## src/rtl/parity_frame_rx_pkg.sv

```systemverilog
// Shared definitions for the serial parity frame receiver.
// Holds the receiver state encoding and the line-level constants used by the
// receiver and by anything that builds or checks frames for it.
package parity_pkg;

    typedef enum logic [1:0] {
        IDLE   = 2'd0,
        DATA   = 2'd1,
        PARITY = 2'd2,
        STOP   = 2'd3
    } rx_state_e;

    localparam int DEFAULT_DATA_W = 8;
    localparam bit PARITY_EVEN    = 1'b0;
    localparam bit PARITY_ODD     = 1'b1;
    localparam bit LINE_IDLE      = 1'b1;
    localparam bit START_BIT      = 1'b0;

endpackage

```

## src/rtl/parity_frame_rx_if.sv

```systemverilog
// Signal bundle between the serial line source and the frame receiver.
// Ports (signals):
//   x          serial line, one bit per clk, idles at 1
//   data       last received word, held until the next frame completes
//   valid      one-cycle pulse when data and the error flags update
//   parity_err parity mismatch for the frame flagged by valid
//   frame_err  stop bit was sampled as 0 for that frame
//   busy       receiver is somewhere inside a frame
// Handshake: there is no back-pressure. The line is consumed every clk, and
// valid is a single-cycle strobe; the downstream stage must take data,
// parity_err and frame_err in the cycle valid is high (they then hold).
// Modports: slave = receiver side, master = line source / consumer side.
interface parity_frame_rx_if #(
    parameter int DATA_W = 8
);
    logic              x;
    logic [DATA_W-1:0] data;
    logic              valid;
    logic              parity_err;
    logic              frame_err;
    logic              busy;

    modport slave (
        input  x,
        output data, valid, parity_err, frame_err, busy
    );

    modport master (
        output x,
        input  data, valid, parity_err, frame_err, busy
    );
endinterface

```

## src/rtl/parity_frame_rx.sv

```systemverilog
// Serial frame receiver: start bit, DATA_W data bits LSB first, parity bit,
// stop bit. Deserialises the word, checks parity and stop bit, and presents
// the word with a one-cycle valid pulse and held error flags.
// Ports:
//   clk    system clock, rising edge
//   reset  synchronous, active-high
//   bus    parity_frame_rx_if.slave (x in; data/valid/parity_err/frame_err/busy out)
//   state  current FSM state, exposed for observation
module parity_frame_rx
    import parity_pkg::*;
#(
    parameter int DATA_W     = DEFAULT_DATA_W,
    parameter bit ODD_PARITY = PARITY_EVEN
) (
    input  logic                      clk,
    input  logic                      reset,
    parity_frame_rx_if.slave          bus,
    output rx_state_e                 state
);

    localparam int CNT_W = $clog2(DATA_W);

    rx_state_e          state_q, state_d;
    logic [CNT_W-1:0]   cnt_q, cnt_d;
    logic               acc_q, acc_d;
    logic [DATA_W-1:0]  shift_q, shift_d;
    logic               errp_q, errp_d;
    logic [DATA_W-1:0]  data_q, data_d;
    logic               valid_q, valid_d;
    logic               perr_q, perr_d;
    logic               ferr_q, ferr_d;

    always_ff @(posedge clk) begin
        if (reset) begin
            state_q <= IDLE;
            cnt_q   <= '0;
            acc_q   <= 1'b0;
            shift_q <= '0;
            errp_q  <= 1'b0;
            data_q  <= '0;
            valid_q <= 1'b0;
            perr_q  <= 1'b0;
            ferr_q  <= 1'b0;
        end else begin
            state_q <= state_d;
            cnt_q   <= cnt_d;
            acc_q   <= acc_d;
            shift_q <= shift_d;
            errp_q  <= errp_d;
            data_q  <= data_d;
            valid_q <= valid_d;
            perr_q  <= perr_d;
            ferr_q  <= ferr_d;
        end
    end

    always_comb begin
        state_d = state_q;
        cnt_d   = cnt_q;
        acc_d   = acc_q;
        shift_d = shift_q;
        errp_d  = errp_q;
        data_d  = data_q;
        valid_d = 1'b0;
        perr_d  = perr_q;
        ferr_d  = ferr_q;

        case (state_q)
            IDLE: begin
                if (bus.x == START_BIT) begin
                    state_d = DATA;
                    cnt_d   = '0;
                    acc_d   = 1'b0;
                end
            end
            DATA: begin
                // Shifting in at the MSB leaves the first data bit at bit 0.
                shift_d = {bus.x, shift_q[DATA_W-1:1]};
                acc_d   = acc_q ^ bus.x;
                if (cnt_q == CNT_W'(DATA_W - 1)) begin
                    state_d = PARITY;
                end else begin
                    cnt_d = cnt_q + 1'b1;
                end
            end
            PARITY: begin
                errp_d  = ((acc_q ^ bus.x) != ODD_PARITY);
                state_d = STOP;
            end
            STOP: begin
                data_d  = shift_q;
                perr_d  = errp_q;
                ferr_d  = ~bus.x;
                valid_d = 1'b1;
                // No hunt for a new start edge: IDLE treats a low line as a start bit.
                state_d = IDLE;
            end
            default: state_d = IDLE;
        endcase
    end

    assign bus.data       = data_q;
    assign bus.valid      = valid_q;
    assign bus.parity_err = perr_q;
    assign bus.frame_err  = ferr_q;
    assign bus.busy       = (state_q != IDLE);
    assign state          = state_q;

endmodule

```

## src/flat_wrapper.sv

```systemverilog
// flat-port wrapper written by rule: the top's interface ports become plain ports
module parity_frame_rx_flat import parity_pkg::*;
#(
    parameter int DATA_W     = DEFAULT_DATA_W,
    parameter bit ODD_PARITY = PARITY_EVEN
)
  (clk, reset, state, bus_x, bus_data, bus_valid, bus_parity_err, bus_frame_err, bus_busy);
  parity_frame_rx_if #(.DATA_W(DATA_W)) bus_i ();
  input  logic clk;
  input  logic reset;
  output rx_state_e state;
  input wire logic [$bits(bus_i.x)-1:0] bus_x;
  output wire logic [$bits(bus_i.data)-1:0] bus_data;
  output wire logic [$bits(bus_i.valid)-1:0] bus_valid;
  output wire logic [$bits(bus_i.parity_err)-1:0] bus_parity_err;
  output wire logic [$bits(bus_i.frame_err)-1:0] bus_frame_err;
  output wire logic [$bits(bus_i.busy)-1:0] bus_busy;
  assign bus_i.x = bus_x;
  assign bus_data = bus_i.data;
  assign bus_valid = bus_i.valid;
  assign bus_parity_err = bus_i.parity_err;
  assign bus_frame_err = bus_i.frame_err;
  assign bus_busy = bus_i.busy;
  parity_frame_rx #(.DATA_W(DATA_W), .ODD_PARITY(ODD_PARITY)) u_core (.clk(clk), .reset(reset), .bus(bus_i), .state(state));
endmodule
```

## config.mk

```make
export PLATFORM = ihp-sg13g2
export DESIGN_NAME = parity_frame_rx_flat
export DESIGN_NICKNAME = d
export VERILOG_FILES = /design/src/rtl/parity_frame_rx_pkg.sv /design/src/rtl/parity_frame_rx_if.sv /design/src/rtl/parity_frame_rx.sv /design/src/flat_wrapper.sv
export SDC_FILE = /design/constraint.sdc
export NUM_CORES = 1
export LEC_CHECK = 0
export BUFFER_PORTS_ARGS = -buffer_cell sg13g2_buf_2
export CORE_MARGIN = 22
export CORE_UTILIZATION = 50
export CTS_BUF_LIST = sg13g2_buf_16
export DETAILED_ROUTE_END_ITERATION = 10
export GPL_TIMING_DRIVEN = 0
export PLACE_DENSITY = 0.73
export SLEW_MARGIN = 40
export SYNTH_ARGS = -nofsm -noshare
export SYNTH_HDL_FRONTEND = slang
export SYNTH_SLANG_ARGS = --single-unit
```

## constraint.sdc

```tcl
create_clock -name clk -period 1.55 [get_ports clk]
set_clock_uncertainty 0.1 [all_clocks]
set_input_delay 0.155 -clock clk [delete_from_list [all_inputs] [get_ports clk]]
set_output_delay 0.155 -clock clk [all_outputs]
set_load 0.03 [all_outputs]
```

==> results.toml <==
[sta]
fin_crit_sh_pct = 79.3
drv_slew = 0
worst_slew_pin_slew_ns = 0.175
maxSlewHeadroom_pct = 93.0
setup_viol = 0
hold_ws_ns = 0.112
fmax_mhz = 814
fin_tns_setup_ns = 0
min_period_ns = 1.23
rsz0062_at_grt = "false"
hold_viol_final = 0
drv_fanout = 0

[cts]
hold_buffers = 0
cts_tree = "done"
cts.sinks = 26
cts.reportedPaths.clkPinSlew_ns = 0.02
clockBufferDepth = 2
cts_root_buf = "buf_16"
postCtsResizedCells = 0
htreeDepth = 2
cts_inserted_buffers = 5
cts_setup_buffers = 0
clock_latency_ns = 0.13

[floorplan]
die_h_um = 110
nWellTaps = 0
die_x_um = 110
fp.coreArea_um2 = 4230
die_area_um2 = 12100
initial_utilization_pct = 51.3
ios = 17
rows = 17

[power]
p_leak_nw = 104
ir_drop_mv = 2.86
powerDensity_nw_per_um2 = 593

[logic_synthesis]
yosys_warnings = 1
avgSynthCellArea_um2 = 16.8
synth-seq-area-share_pct = 58.7
yosysUniqueCellTypes = 22
syn_area_um2 = 2170
synth-seq-cells = 26
synthCells = 129

[outcome]
status = "completed"

[setup_path]
endpoint_kind = "flop"
start_kind = "flop"
worst_ep_arrival_time_ns = 1.13
criticalPathCategory = "flop to flop"
r2r_start = "u_core.state[1]$_SDFFE_PP0P_"
ff2ff_setup_slack_ns = 0.32
regToRegEndpoint = "u_core.shift_q[3]$_SDFFE_PP0P_"
required_ns = 1.45
worst_r2r_path_depth = 7
cp_max_fo = 8

[global_route]
grt_start_max_net_pins = 9
grt_pass1_vias = 981
grtUsageTotal_pct = 4.51
overflow = 0
grt_pass1_wl_um = 6040
antenna_found_initial = 0

[route]
drtAntennaViolNets = 0
drc_errors = 0
wl_metal3_um = 1480
wl_metal4_um = 40
metal2Wirelength_um = 2150
wl_per_cell_um = 19.8
vias = 955
drt-total-wl_um = 3670
drtPass1Iterations = 4
viasPerCell = 5.16
drt_iter0_drc = 75

[worst_hold_path]
min_path_cells = 3
worstHoldEndpoint = "u_core.shift_q[7]$_SDFFE_PP0P_"
worstHoldStart = "bus_x"
hp-class = "input port to flop"

[final_layout]
layout-drive-gt1-share_pct = 14.1
antennaDiodeCount = 0
nets = 188
layout_commonest_cell = "nand2_1"
final_cell_mix = "nand2_1 (39), dfrbpq_1 (26), tiehi (26)"
area_delta_synth_final_pct = 28.6

[job]
timing.max_cap.violations = 0

[place]
portBuffers = 15
gp_congestion = 0.477
hpwlAfterDp_um = 2850
-- how the worst max path moves through the flow --
stage / start / endpoint / slack, ns / cells after the start
finish: u_core.state[1]$_SDFFE_PP0P_ / u_core.shift_q[3]$_SDFFE_PP0P_ / 0.32 / 7
detailed placement: u_core.state[1]$_SDFFE_PP0P_ / u_core.shift_q[3]$_SDFFE_PP0P_ / 0.33 / 7
floorplan: u_core.state[0]$_SDFFE_PP0P_ / u_core.state[1]$_SDFFE_PP0P_ / 0.61 / 5
global route: u_core.state[1]$_SDFFE_PP0P_ / u_core.shift_q[3]$_SDFFE_PP0P_ / 0.20 / 7
global placement: u_core.state[1]$_SDFFE_PP0P_ / u_core.acc_q$_SDFFE_PP0P_ / 0.67 / 5
CTS: u_core.state[1]$_SDFFE_PP0P_ / u_core.shift_q[3]$_SDFFE_PP0P_ / 0.32 / 7
-- Yosys cell counts, drive strengths merged --
| cell | count | area, um^2 |
|---|---|---|
| a21o | 1 | 12.7 |
| a22oi | 2 | 21.7 |
| nand3 | 1 | 9.07 |
| dfrbpq | 26 | 1270 |
| nand2 | 39 | 283 |
| o21ai | 5 | 45.4 |
| nand3b | 1 | 12.7 |
| tiehi | 1 | 7.26 |
| nand4 | 1 | 10.9 |
| buf | 9 | 111 |
| nor3 | 2 | 18.1 |
| a221oi | 1 | 14.5 |
| nor2b | 7 | 63.5 |
| inv | 3 | 16.3 |
| or2 | 2 | 18.1 |
| nand2b | 4 | 36.3 |
| and2 | 1 | 9.07 |
| nor2 | 2 | 14.5 |
| a21oi | 21 | 191 |
-- final cells by class --
| cell class | instances | area [um^2] |
|---|---|---|
| plain buffers | 9 | 111 |
| clock buffers | 5 | 227 |
| clock inverters | 2 | 10.9 |
| fillers | 216 | 1440 |
| inverters | 3 | 16.3 |
| multi-input cells | 90 | 760 |
| flip-flops and latches | 26 | 1270 |
| tie cells | 26 | 189 |
| repair buffers | 24 | 201 |
-- critical path, stage by stage, from the launching register on --
cell      delay (ns)
dfrbpq_1        0.19
buf_8           0.08
buf_1           0.13
nor2b_1         0.11
buf_2           0.12
buf_1           0.18
nand2_1         0.10
a21oi_1         0.08
-- sequential cells by signal, indices dropped and copies added, names as in the netlist --
signal,flops
u_core.bus.data,8
u_core.shift_q,8
u_core.bus.parity_err,1
u_core.cnt_q,3
u_core.bus.frame_err,1
u_core.state,2
u_core.acc_q,1
u_core.errp_q,1
u_core.bus.valid,1
-- routing by layer --
layer | track usage, % | share of wire (%) | vias to the layer above
Metal4 | 0 | 1.1 | 0
Metal2 | 12.1 | 59 | 416
Metal5 | 0 | 0 | -
Metal3 | 6.66 | 40 | 10
Metal1 | - | - | 529
-- report_power, final --
group | total [mW] | switching [mW] | internal, mW
Combinational | 0.0642 | 0.0408 | 0.0234
Clock | 0.664 | 0.191 | 0.473
Sequential | 0.925 | 0.00507 | 0.920
-- per-stage QoR --
step	instance area (um^2)	total power, mW	setup slack [ns]	std cells	utilization, %
floorplan	2350	0.974	0.612	154	-
detailed placement	2550	0.995	0.326	178	60.4
finish	2790	1.65	0.321	185	66.0
CTS	2790	1.66	0.316	185	66.0
global route	2790	1.70	0.200	185	66.0
global placement	2490	0.988	0.672	169	58.8
-- logic make-up (layout without fill, tap and decap cells) --
| group | Yosys count | in the layout | synth area share [%] |
|---|---|---|---|
| simple gates | 60 | 60 | 21.9 |
| compound gates | 30 | 30 | 13.1 |
| flops | 26 | 26 | 58.7 |
| buf+inv | 12 | 43 | 5.86 |
| other cells | 1 | 26 | 0.335 |
No activity file was read; power rests on OpenSTA's default activity.
